`src/rtl/reorder_buffer.sv`:
```
`default_nettype none
// ============================================================================
// Module      : reorder_buffer
// Description : Circular reorder buffer. Allocates one entry per dispatched
//               instruction, records completions from the CDB and retires
//               entries in program order, one per cycle. A mispredicted branch
//               raises a flush when it reaches the head of the buffer.
// Revision    : 1.0 - initial release
// ============================================================================
module reorder_buffer #(
    parameter int DEPTH  = 16,
    parameter int TAG_W  = 4,
    parameter int PC_W   = 9,
    parameter int AREG_W = 5,
    parameter int PREG_W = 7
) (
    input  logic              clk,
    input  logic              rst,
    input  logic              i_alloc_valid,
    input  logic [PC_W-1:0]   i_alloc_pc,
    input  logic              i_alloc_has_rd,
    input  logic [AREG_W-1:0] i_alloc_rd_arch,
    input  logic [PREG_W-1:0] i_alloc_rd_phys,
    input  logic [PREG_W-1:0] i_alloc_old_phys,
    output logic              o_alloc_ready,
    output logic [TAG_W-1:0]  o_alloc_tag,
    input  logic              i_cdb_valid,
    input  logic [TAG_W-1:0]  i_cdb_tag,
    input  logic              i_cdb_mispredict,
    input  logic [PC_W-1:0]   i_cdb_target,
    output logic              o_commit_valid,
    output logic [PC_W-1:0]   o_commit_pc,
    output logic              o_commit_has_rd,
    output logic [AREG_W-1:0] o_commit_rd_arch,
    output logic [PREG_W-1:0] o_commit_rd_phys,
    output logic [PREG_W-1:0] o_commit_old_phys,
    output logic              o_flush,
    output logic [PC_W-1:0]   o_flush_pc,
    output logic [TAG_W-1:0]  o_head_ptr,
    output logic [TAG_W-1:0]  o_tail_ptr,
    output logic [TAG_W:0]    o_count
);

    localparam logic [TAG_W:0]   c_FULL    = (TAG_W+1)'(DEPTH);
    localparam logic [TAG_W:0]   c_CNT_ONE = (TAG_W+1)'(1);
    localparam logic [TAG_W-1:0] c_PTR_ONE = TAG_W'(1);

    // Per-entry status bits (cleared by reset, commit and flush)
    logic [DEPTH-1:0]  r_valid;
    logic [DEPTH-1:0]  r_done;
    logic [DEPTH-1:0]  r_mispred;

    // Per-entry payload (only meaningful while the matching valid bit is set)
    logic [DEPTH-1:0]  r_has_rd;
    logic [PC_W-1:0]   r_pc       [DEPTH];
    logic [PC_W-1:0]   r_target   [DEPTH];
    logic [AREG_W-1:0] r_rd_arch  [DEPTH];
    logic [PREG_W-1:0] r_rd_phys  [DEPTH];
    logic [PREG_W-1:0] r_old_phys [DEPTH];

    logic [TAG_W-1:0]  r_head;
    logic [TAG_W-1:0]  r_tail;
    logic [TAG_W:0]    r_count;

    logic w_commit;
    logic w_flush;
    logic w_alloc_fire;
    logic w_cdb_hit;

    // Commit, flush and allocation handshakes decoded from registered state
    always_comb begin
        w_commit     = r_valid[r_head] && r_done[r_head];
        w_flush      = w_commit && r_mispred[r_head];
        // Full blocks allocation even if the head retires this cycle
        o_alloc_ready = (r_count != c_FULL) && !w_flush;
        w_alloc_fire = i_alloc_valid && o_alloc_ready;
        w_cdb_hit    = i_cdb_valid && r_valid[i_cdb_tag];

        o_alloc_tag       = r_tail;
        o_head_ptr        = r_head;
        o_tail_ptr        = r_tail;
        o_count           = r_count;
        o_commit_valid    = w_commit;
        o_flush           = w_flush;
        o_flush_pc        = w_flush  ? r_target[r_head]   : '0;
        o_commit_pc       = w_commit ? r_pc[r_head]       : '0;
        o_commit_has_rd   = w_commit ? r_has_rd[r_head]   : 1'b0;
        o_commit_rd_arch  = w_commit ? r_rd_arch[r_head]  : '0;
        o_commit_rd_phys  = w_commit ? r_rd_phys[r_head]  : '0;
        o_commit_old_phys = w_commit ? r_old_phys[r_head] : '0;
    end

    // Entry status, pointers and occupancy; a flush wipes everything
    always_ff @(posedge clk or negedge rst) begin
        if (!rst) begin
            r_valid   <= '0;
            r_done    <= '0;
            r_mispred <= '0;
            r_head    <= '0;
            r_tail    <= '0;
            r_count   <= '0;
        end else if (w_flush) begin
            r_valid   <= '0;
            r_done    <= '0;
            r_mispred <= '0;
            r_head    <= '0;
            r_tail    <= '0;
            r_count   <= '0;
        end else begin
            if (w_cdb_hit) begin
                r_done[i_cdb_tag]    <= 1'b1;
                r_mispred[i_cdb_tag] <= i_cdb_mispredict;
            end
            // Later assignments win: a retiring head is cleared even if the
            // CDB re-reports it in the same cycle
            if (w_commit) begin
                r_valid[r_head]   <= 1'b0;
                r_done[r_head]    <= 1'b0;
                r_mispred[r_head] <= 1'b0;
                r_head            <= r_head + c_PTR_ONE;
            end
            if (w_alloc_fire) begin
                r_valid[r_tail]   <= 1'b1;
                r_done[r_tail]    <= 1'b0;
                r_mispred[r_tail] <= 1'b0;
                r_tail            <= r_tail + c_PTR_ONE;
            end
            case ({w_alloc_fire, w_commit})
                2'b10:   r_count <= r_count + c_CNT_ONE;
                2'b01:   r_count <= r_count - c_CNT_ONE;
                default: r_count <= r_count;
            endcase
        end
    end

    // Payload capture at allocation and branch target capture at completion
    always_ff @(posedge clk) begin
        if (w_alloc_fire) begin
            r_pc[r_tail]       <= i_alloc_pc;
            r_has_rd[r_tail]   <= i_alloc_has_rd;
            r_rd_arch[r_tail]  <= i_alloc_rd_arch;
            r_rd_phys[r_tail]  <= i_alloc_rd_phys;
            r_old_phys[r_tail] <= i_alloc_old_phys;
        end
        if (w_cdb_hit && !w_flush) begin
            r_target[i_cdb_tag] <= i_cdb_target;
        end
    end

endmodule
`default_nettype wire

```
`config.mk`:
```
export PLATFORM = ihp-sg13g2
export DESIGN_NAME = reorder_buffer
export DESIGN_NICKNAME = d
export VERILOG_FILES = /design/src/rtl/reorder_buffer.sv
export SDC_FILE = /design/constraint.sdc
export NUM_CORES = 1
export LEC_CHECK = 0
export CAP_MARGIN = 20
export CORE_UTILIZATION = 60
export DETAILED_ROUTE_END_ITERATION = 7
export DONT_BUFFER_PORTS = 1
export GPL_TIMING_DRIVEN = 1
export PLACE_DENSITY = 0.78
export SYNTH_ARGS = -nofsm -noshare
export SYNTH_HDL_FRONTEND = slang
export SYNTH_SLANG_ARGS = --single-unit
```
`constraint.sdc`:
```
create_clock -name clk -period 2.18 [get_ports clk]
set_input_delay 0.109 -clock clk [delete_from_list [all_inputs] [get_ports clk]]
set_output_delay 0.109 -clock clk [all_outputs]
set_load 0.05 [all_outputs]
```
==> results of run 1 <==
worst paths after layout:
kind | cells past startpoint | slack, ps | to
worst max-delay path | 10 | 130 | r_rd_phys[1][6]$_DFFE_PP_
worst min register to register | 2 | 290 | r_done[9]$_DFF_PN0_
min in group asynchronous | 1 | 380 | r_mispred[5]$_DFF_PN0_
max in group asynchronous | 4 | 1050 | r_done[3]$_DFF_PN0_
worst min-delay path | 3 | 50 | r_done[13]$_DFF_PN0_
worst max register to register | 10 | 130 | r_rd_phys[1][6]$_DFFE_PP_
metrics by stage:
stage	total power, µW	hold WS [ps]	instance area, µm²	setup slack (ps)
finish	49700	48.6	69200	129
global route	51200	62.6	69200	0.359
CTS	49600	15.2	68500	5.22
detailed placement	38000	244	62500	67.4
global placement	37600	245	62500	121
floorplan	35600	206	62900	293
registers in the layout, indices dropped and copies added, names as in the netlist:
name         cells
r_valid         16
o_count          5
r_rd_arch       80
r_old_phys     112
r_mispred       16
r_has_rd        16
r_target       144
r_pc           144
o_alloc_tag      4
r_rd_phys      112
o_head_ptr       4
r_done          16
worst register-to-register path, stage by stage (launching register included):
cell	delay (ps)
dfrbpq_2	250
buf_8	130
mux4_1	230
a22oi_1	100
a22oi_1	160
buf_1	120
buf_1	140
a21oi_1	250
buf_2	170
buf_2	170
mux2_1	190
power by group through the flow:
stage	clock network, µW	registers (µW)	logic, µW
2_1_floorplan	0	25600	10000
3_3_place_gp	0	26100	11500
3_5_place_dp	0	26300	11700
4_1_cts	11300	26200	12000
5_1_grt	11700	26600	12900
6_report	11300	26200	12200
cell families after synthesis:
family	after synthesis
mux	829
flops	669
buf+inv	279
simple gates	206
compound gates	87
xor+xnor	4
other cells	1
cell type report:
type	count	area share, %
Sequential cell	669	47.4
Multi-Input combinational cell	1126	31.8
Clock buffer	114	7.44
Timing Repair Buffer	415	6.86
Tie cell	608	6.38
Inverter	19	0.152
placed cells by master (no fill, tap or decap), drive strengths merged, types with 4 or more instances in the layout:
cell type | Yosys | final
dfrbpq | 669 | 669
mux2 | 624 | 624
tiehi | 1 | 608
buf | 260 | 484
mux4 | 205 | 205
and2 | 49 | 49
dlygate4sd3 | 0 | 45
nor2 | 44 | 44
a21oi | 36 | 36
nand2b | 27 | 27
o21ai | 26 | 26
nor2b | 25 | 25
inv | 19 | 19
a21o | 18 | 18
nand2 | 17 | 17
nand3 | 16 | 16
nor3 | 8 | 8
a22oi | 7 | 7
and4 | 6 | 6
nand4 | 4 | 4
and3 | 4 | 4
metal layers:
layer   routed length, µm  vias up  track usage (%)
Metal5                  4        -                0
Metal4               2010        2           0.0872
Metal3              46400      298             17.6
Metal2              58800     9064             28.0
Metal1                  -     9436                -
what timing repair did:
| item | 4_1_cts | 5_1_grt |
|---|---|---|
| endpoints found under the hold margin | 651 | 0 |
| pin swaps | 2 | 2 |
| gates resized for setup | 45 | 17 |
| gates cloned | 0 | 0 |
| endpoints found under the setup margin | 36 | 52 |
| setup buffers | 4 | 0 |
| hold buffers | 45 | 0 |
==> reports/qor.yml, run 1 <==
seq_area_um2: 32800
tritoncts: "done"
fin_tns_setup_ps: 0
critPathLaunchType: "flop"
worstReg2RegStart: "o_head_ptr[1]$_DFFE_PN0P_"
syn_area_per_cell_um2: 28.2
final_core_util_pct: 71.5
path_cells: "buf_8 > mux4_1 > a22oi_1 > a22oi_1 > buf_1 > buf_1 > a21oi_1 > buf_2 > buf_2 > mux2_1"
cts_sinks: 669
finalSetupViolCount: 0
cp-startpoint: "o_head_ptr[1]$_DFFE_PN0P_"
p_leak_uw: 2.32
totalWireLength_mm: 107
dp_hpwl_mm: 74.1
io_pins: 105
crit_path_end_kind: "flop"
synth.most_common_cell: "dfrbpq_1"
num_tap_cells: 0
worstPathRequired_ps: 2390
num_rows: 82
hp-class: "primary input to flop"
clkPwrFrac_pct: 22.7
fillers: 3690
outcome: "finished, violations left"
synth_area_um2: 58500
max_stage_delay_ps: 250
rsz0062_at_grt: "false"
synthCells: 2075
n_antenna_cell: 0
synth_common_cells: "dfrbpq_1 (669), mux2_1 (624), mux4_1 (205), buf_1 (111), buf_8 (80)"
slew_viol_final: 0
min_period_ps: 2050
slowest_stage: "dfrbpq_2"
synth_mux_area_share_pct: 32.7
seq_area_frac_synth_pct: 56.0
ir_drop_mv: 6.87
synth_compound_area_share_pct: 1.55
maxCapViolations: 0
htree_levels: 4
pwr_density_cell_nw_per_um2: 718
p_seq_share_pct: 52.8
ys_ff_latch: 669
p_int_uw: 39200
multi_input_area_um2: 22000
synth_top_cell_area_share_pct: 56.0
violations: "max-fanout violations"
avgViaCountPerCell: 6.37
cts-buffers-inserted: 101
die_area_um2: 121000
firstDrtPassIters: 5
final_cells: 2951
synthDistinctLibCells: 36
switchingPower_uw: 10400
final_nets: 2987
worstHoldStart: "i_cdb_tag[0]"
path_buf_inv: 5
insertion_delay_ps: 350
synth_area_leaders: "dfrbpq_1 (56%), mux2_1 (19%), mux4_1 (13%), buf_8 (3.2%), buf_1 (1.4%)"
die_h_um: 347
clockBufferDepth: 3
synth_xor_area_share_pct: 0.0992
drt_iter0_drc: 988
die_x_um: 347
core-area_um2: 96700
gr-usage-all-layers_pct: 11.2
skew_ps: 21.9
grt_pass1_wl_mm: 157
worstMarginPinSlew_ps: 503
fmax_ghz: 0.488
port_buffers: 0
postRouteAntennaNets: 0
synthSimpleGateAreaFrac_pct: 3.24
start_util_pct: 60.5
overflow: 0
drv_fanout: 1
routabilityCongestion: 0.470
clk_pin_slew_ps: 30
worstPathArrival_ps: 2270
p_comb_share_pct: 24.5
synth_comb_area_leader: "multiplexers"
yosys_warnings: 1
synth_top_area_cell: "dfrbpq_1"
area_delta_synth_final_pct: 18.2
cp_top_family: "buffers and inverters"
dp.cells: 2697
final_layout_size_suffix_gt1_share_pct: 10.8
post_drt_wl_per_cell_um: 36.3
antenna_found_initial: 0
grt_max_degree: 45
path_class: "flop to flop"
finalHoldViolCount: 0
synth_ff_type: "dfrbpq_1"
via_count: 18800
drc: 0
relSlewSlack_pct: 79.9
grt_pass1_vias: 20100
cts_root_buf: "buf_16"
swShare_pct: 21.0
fin_crit_sh_pct: 94.1
critPathMaxFanout: 8
Power figures use the tool's default switching activity.
==> inputs of run 2 (changes only) <==
--- a/config.mk
+++ b/config.mk
@@ -6,6 +6,7 @@
 export NUM_CORES = 1
 export LEC_CHECK = 0
 export CAP_MARGIN = 20
+export CORE_ASPECT_RATIO = 1.5
 export CORE_UTILIZATION = 60
 export DETAILED_ROUTE_END_ITERATION = 7
 export DONT_BUFFER_PORTS = 1
==> constraint.sdc (replaced) <==
create_clock -name clk -period 2.18 [get_ports clk]
set_input_delay 0.218 -clock clk [delete_from_list [all_inputs] [get_ports clk]]
set_output_delay 0.218 -clock clk [all_outputs]
set_load 0.05 [all_outputs]
==> run 2 against run 1 <==
The run still ends with max-fanout violations unresolved. Via count is 0.96% higher. Utilization is 0.77 points higher. Fmax is 1.4% lower. Design area is 0.51% higher. Cell count is 0.37% lower. Register-to-register slack worse by 30 ps. Combinational power hardly changed. Critical path depth stayed put. Sequential power hardly changed. First-iteration DRC count is 1.8% lower. Largest cell class unchanged. Largest power group unchanged.
==> reports/qor.yml, run 2 (synthesized netlist as in run 1, its figures left out) <==
outcome: "finished, violations left"
violations: "max-fanout violations"
dp.cells: 2693  # -0.15%
layout_common_cells: "dfrbpq_1 (669), mux2_1 (624), tiehi (608)"
topRoutingLayerUsed: "Metal5"
slew_viol_final: 0  # unchanged
port_buffers: 0  # unchanged
drc: 0  # unchanged
mostFrequentLayoutCell: "dfrbpq_1"
avgViaCountPerCell: 6.46  # +1.3%
placed_area_um2: 62600  # +0.24%
worstPathRequired_ps: 2390  # about the same
reg2reg_slack_ps: 100  # -30 ps
post_drt_wl_per_cell_um: 36.9  # +1.6%
dr_wl_metal3_mm: 44.5  # -4.2%
multi_input_area_um2: 22000  # about the same
core-area_um2: 96200  # -0.56%
fin_crit_sh_pct: 95.4  # +1.3 points
critPathLaunchType: "flop"
critPathMaxFanout: 8  # unchanged
cts_root_buf: "buf_16"
start_util_pct: 60.9  # +0.34 points
final_nets: 2976  # -0.37%
die_h_um: 418  # +20%
hold_slack_ps: 8.51  # -40.1 ps
htree_levels: 4  # unchanged
grt_pass1_vias: 20000  # -0.34%
top_regs: "r_pc x144, r_target x144"
p_leak_uw: 2.28  # -1.6%
ir_drop_mv: 9.26  # +35%
gr-usage-all-layers_pct: 11.4  # +0.27 points
hp-class: "primary input to asynchronous set/reset pin"
insertion_delay_ps: 340  # about the same
overflow: 0  # unchanged
firstDrtPassIters: 5  # unchanged
post-route-cell-area_um2: 69500  # +0.51%
seq_area_um2: 32800  # about the same
cts-buffers-inserted: 101  # unchanged
worstPathArrival_ps: 2300  # +30 ps
die_area_um2: 121000  # +0.37%
clk_pin_slew_ps: 30  # about the same
finalSetupViolCount: 0  # unchanged
drt_iter0_drc: 970  # -1.8%
n_antenna_cell: 0  # unchanged
tritoncts: "done"
area_delta_synth_final_pct: 18.8
wl_metal2_mm: 61.6  # +4.8%
relSlewSlack_pct: 81.4  # +1.5 points
dp_hpwl_mm: 75.4  # +1.9%
finalPower_uw: 49800  # +0.20%
grt_max_degree: 62  # +38%
postRouteAntennaNets: 0  # unchanged
wl_metal4_mm: 2.44  # +21%
num_rows: 100  # +22%
clockBufferDepth: 3  # unchanged
skew_ps: 15.4  # -6.47 ps
worstMarginPinSlew_ps: 466  # -37.5 ps
crit_path_end_kind: "flop"
finalHoldViolCount: 0  # unchanged
cts_sinks: 669  # unchanged
routabilityCongestion: 0.476  # +1.3%
fillers: 3617  # -2.0%
num_tap_cells: 0  # unchanged
grt_pass1_wl_mm: 159  # +1.3%
drv_fanout: 1  # unchanged
final_cells: 2940  # -0.37%
pwr_density_cell_nw_per_um2: 716  # -0.31%
totalWireLength_mm: 109  # +1.2%
final_layout_size_suffix_gt1_share_pct: 11.2  # +0.35 points
min_period_ps: 2080  # +29.2 ps
maxCapViolations: 0  # unchanged
antenna_found_initial: 0  # unchanged
via_count: 19000  # +0.96%
path_class: "flop to flop"
rsz0062_at_grt: "true"
die_x_um: 290  # -17%
io_pins: 105  # unchanged
fmax_ghz: 0.481  # -1.4%
[run 2: changes by cell type in the layout (fill, tap and decap cells not counted), sizes merged]
cell         previous run  this run
buf                   484       462
dlygate4sd3            45        56
[run 2: final timing paths]
| path | start | end | cells past startpoint |
|---|---|---|---|
| max | o_head_ptr[1]$_DFFE_PN0P_ | r_old_phys[2][2]$_DFFE_PP_ | 10 |
| min | rst | r_done[5]$_DFF_PN0_ | 0 |
| max reg2reg | o_head_ptr[1]$_DFFE_PN0P_ | r_old_phys[2][2]$_DFFE_PP_ | 10 |
| min reg2reg | r_done[1]$_DFF_PN0_ | r_done[1]$_DFF_PN0_ | 2 |
| max in group asynchronous | rst | r_done[14]$_DFF_PN0_ | 0 |
| min in group clk | i_cdb_tag[1] | r_done[3]$_DFF_PN0_ | 2 |
[run 2: power breakdown]
group | switching (µW) | total (µW) | internal, µW
logic | 4590 | 12200 | 7610
registers | 2100 | 26300 | 24200
clock network | 3700 | 11300 | 7550
[run 2: worst max-delay path, stage by stage, from the launching register on]
cell and delay [ps]:
dfrbpq_1 220, buf_8 120, buf_1 120, mux4_1 250
mux4_1 220, buf_1 110, buf_1 160, a21oi_1 220
buf_8 160, buf_2 180, mux2_1 200
[run 2: routing by layer]
metal,vias to the layer above,track usage [%]
Metal5,-,0
Metal4,2,0.192
Metal3,382,16.6
Metal2,9175,30.5
Metal1,9421,-
[run 2: timing repair]
action,CTS,global route
cloned,0,0
pin swaps,0,3
hold buffers,56,0
setup buffers,1,3
hold endpoints to repair,573,0
resized for setup,58,32
setup endpoints to repair,39,54
[run 2: through the flow]
stage / setup WS (ps) / util (%) / TNS (ps)
final: 99.6 / 72.3 / 0
after global routing: -14.9 / 72.3 / -160
after CTS: -4.22 / 71.6 / -4.22
after detailed placement: 72.3 / 65.1 / 0
after global placement: 117 / 65.1 / 0
after floorplan: 184 / - / 0
[run 2: cell type report]
class	instances	share of cell area [%]
Sequential cell	669	47.1
Multi-Input combinational cell	1126	31.7
Clock buffer	114	7.41
Timing Repair Buffer	404	7.32
Tie cell	608	6.35
Inverter	19	0.151
==> inputs of run 3 (changes only) <==
--- a/config.mk
+++ b/config.mk
@@ -6,7 +6,6 @@
 export NUM_CORES = 1
 export LEC_CHECK = 0
 export CAP_MARGIN = 20
-export CORE_ASPECT_RATIO = 1.5
 export CORE_UTILIZATION = 60
 export DETAILED_ROUTE_END_ITERATION = 7
 export DONT_BUFFER_PORTS = 1
==> run 3 against run 2 <==
The flow still finishes with violations (max-fanout violations). Global-route usage fell by 0.23 points. Non-clock buffer count fell by 8. Flip-flop and latch count did not move. First-iteration DRC count fell by 4.3%. Via count fell by 1.2%. Cell count fell by 0.27%. Register-to-register slack improved by 20 ps. Power rose by 0.40%. Largest power group unchanged.
==> reports/qor.yml, run 3 (synthesized netlist as in run 1, its figures left out) <==
critPathMaxFanout: 8  # unchanged
fmax_ghz: 0.482  # +0.30%
fin_tns_setup_ps: 0  # unchanged
core-area_um2: 96700  # +0.57%
final_layout_size_suffix_gt1_share_pct: 11.6  # +0.41 points
fin_crit_sh_pct: 95.1  # -0.28 points
crit_path_end_kind: "output port"
reg2reg_slack_ps: 120  # +20 ps
r2r_cells: 10  # unchanged
hp-class: "primary input to asynchronous set/reset pin"
relSlewSlack_pct: 80.3  # -1.2 points
insertion_delay_ps: 350  # about the same
grt_pass1_wl_mm: 157  # -1.3%
worst_r2r_endpoint: "r_old_phys[8][0]$_DFFE_PP_"
slowest_stage: "dfrbpq_2"
io_pins: 105  # unchanged
drc: 0  # unchanged
dp.cells: 2687  # -0.22%
post_drt_wl_per_cell_um: 36.9  # about the same
firstDrtPassIters: 4  # -1
die_x_um: 347  # +20%
clockBufferDepth: 3  # unchanged
cp_common_cell: "buf_2"
gr-usage-all-layers_pct: 11.2  # -0.23 points
wl_metal4_mm: 2.73  # +12%
routabilityCongestion: 0.468  # -1.8%
postRouteAntennaNets: 0  # unchanged
worstMarginPinSlew_ps: 495  # +28.9 ps
layout_common_cells: "dfrbpq_1 (668), mux2_1 (624), tiehi (608)"
drv_fanout: 1  # unchanged
cts_sinks: 669  # unchanged
htree_levels: 4  # unchanged
area_delta_synth_final_pct: 18.7  # about the same
outcome: "finished, violations left"
start_util_pct: 60.5  # -0.34 points
port_buffers: 0  # unchanged
ir_drop_mv: 37.5  # +310%
drt_iter0_drc: 928  # -4.3%
maxCapViolations: 0  # unchanged
dp_hpwl_mm: 75.2  # -0.33%
num_tap_cells: 0  # unchanged
die_area_um2: 121000  # -0.37%
skew_ps: 8.98  # -6.43 ps
totalWireLength_mm: 108  # -0.26%
wl_metal2_mm: 58.5  # -5.1%
cp-startpoint: "o_head_ptr[1]$_DFFE_PN0P_"
final_cells: 2932  # -0.27%
avgViaCountPerCell: 6.40  # -0.89%
finalHoldViolCount: 0  # unchanged
n_antenna_cell: 0  # unchanged
slew_viol_final: 0  # unchanged
grt_pass1_vias: 20000  # -0.11%
grt_max_degree: 58  # -6.5%
worstReg2RegStart: "o_head_ptr[0]$_DFFE_PN0P_"
via_count: 18800  # -1.2%
worstPathArrival_ps: 1860  # -440 ps
finalSetupViolCount: 0  # unchanged
critPathLaunchType: "flop"
final_nets: 2968  # -0.27%
pwr_density_cell_nw_per_um2: 719  # +0.50%
finalPower_uw: 50000  # +0.40%
worstPathRequired_ps: 1960  # -430 ps
tritoncts: "done"
antenna_found_initial: 0  # unchanged
violations: "max-fanout violations"
cts_root_buf: "buf_16"
p_leak_uw: 2.32  # +1.6%
mostFrequentLayoutCell: "dfrbpq_1"
path_cells: "buf_2 > buf_2 > buf_2 > buf_4 > mux4_1 > mux4_1 > and2_1 > buf_8"
num_rows: 82  # -18%
dr_wl_metal3_mm: 47.0  # +5.7%
path_class: "flop to output port"
clk_pin_slew_ps: 30  # about the same
min_period_ps: 2070  # -6.20 ps
top_regs: "r_pc x144, r_target x144"
die_h_um: 347  # -17%
rsz0062_at_grt: "true"
overflow: 0  # unchanged
max_stage_delay_ps: 250  # about the same
cts-buffers-inserted: 101  # unchanged
endpoint: "o_commit_old_phys[1]"
run 3: cell count changes in the layout (fill, tap and decap cells not counted), moves of 2 or more:
cell,previous run,this run
dlygate4sd3_1,56,49
and2_1,47,45
buf_8,75,80
buf_2,73,77
and2_2,2,4
buf_1,163,153
run 3: worst max-delay path: cells and delay by family, from the launching register on:
kind / cells / cell delay (ps)
buf+inv: 5 / 750
flops: 1 / 250
mux: 2 / 400
simple gates: 1 / 110
run 3: where the power goes:
group          switching [µW]  total (µW)  internal (µW)
Combinational            4710       12400           7710
Sequential               2080       26300          24200
Clock                    3700       11300           7550
run 3: layer usage:
metal   vias to the layer above  global-route usage (%)  share of wire (%)
Metal3                      366                    17.8                 43
Metal5                        -                       0              0.019
Metal4                        6                   0.251                2.5
Metal1                     9399                       -                  -
Metal2                     8989                    27.8                 54
run 3: through the flow:
| step | setup slack, ps | util [%] | hold slack, ps | instance area, µm² |
|---|---|---|---|---|
| floorplan | 184 | - | 265 | 62900 |
| global placement | 38.6 | 64.6 | 277 | 62500 |
| detailed placement | 42.0 | 64.6 | 284 | 62500 |
| CTS | 2.40 | 71.0 | 12.0 | 68700 |
| global route | -8.27 | 71.8 | 17.0 | 69500 |
| finish | 106 | 71.8 | 13.3 | 69500 |
run 3: cell type report:
cell class                 count  area (µm²)
clock buffer                 114        5150
fill                        3651       27200
inverter                      19         105
multi-input combinational   1126       22000
sequential                   669       32800
tie                          608        4410
timing repair buffer         396        5020
run 3: worst min path at each step:
stage,start,end,slack [ps]
after floorplan,r_done[10]$_DFF_PN0_,r_done[10]$_DFF_PN0_,270
after global placement,r_done[14]$_DFF_PN0_,r_done[14]$_DFF_PN0_,280
after detailed placement,r_done[14]$_DFF_PN0_,r_done[14]$_DFF_PN0_,280
after CTS,i_alloc_pc[5],r_pc[14][5]$_DFFE_PP_,10
after global routing,i_alloc_pc[5],r_pc[9][5]$_DFFE_PP_,20
final,rst,r_mispred[5]$_DFF_PN0_,10
run 3: what timing repair did:
action                                  4_1_cts  5_1_grt
pin swaps                                     2        3
hold buffers                                 49        0
gates resized for setup                      62       36
endpoints found under the setup margin       41       37
setup buffers                                 4        7
hold endpoints to repair                    569        0
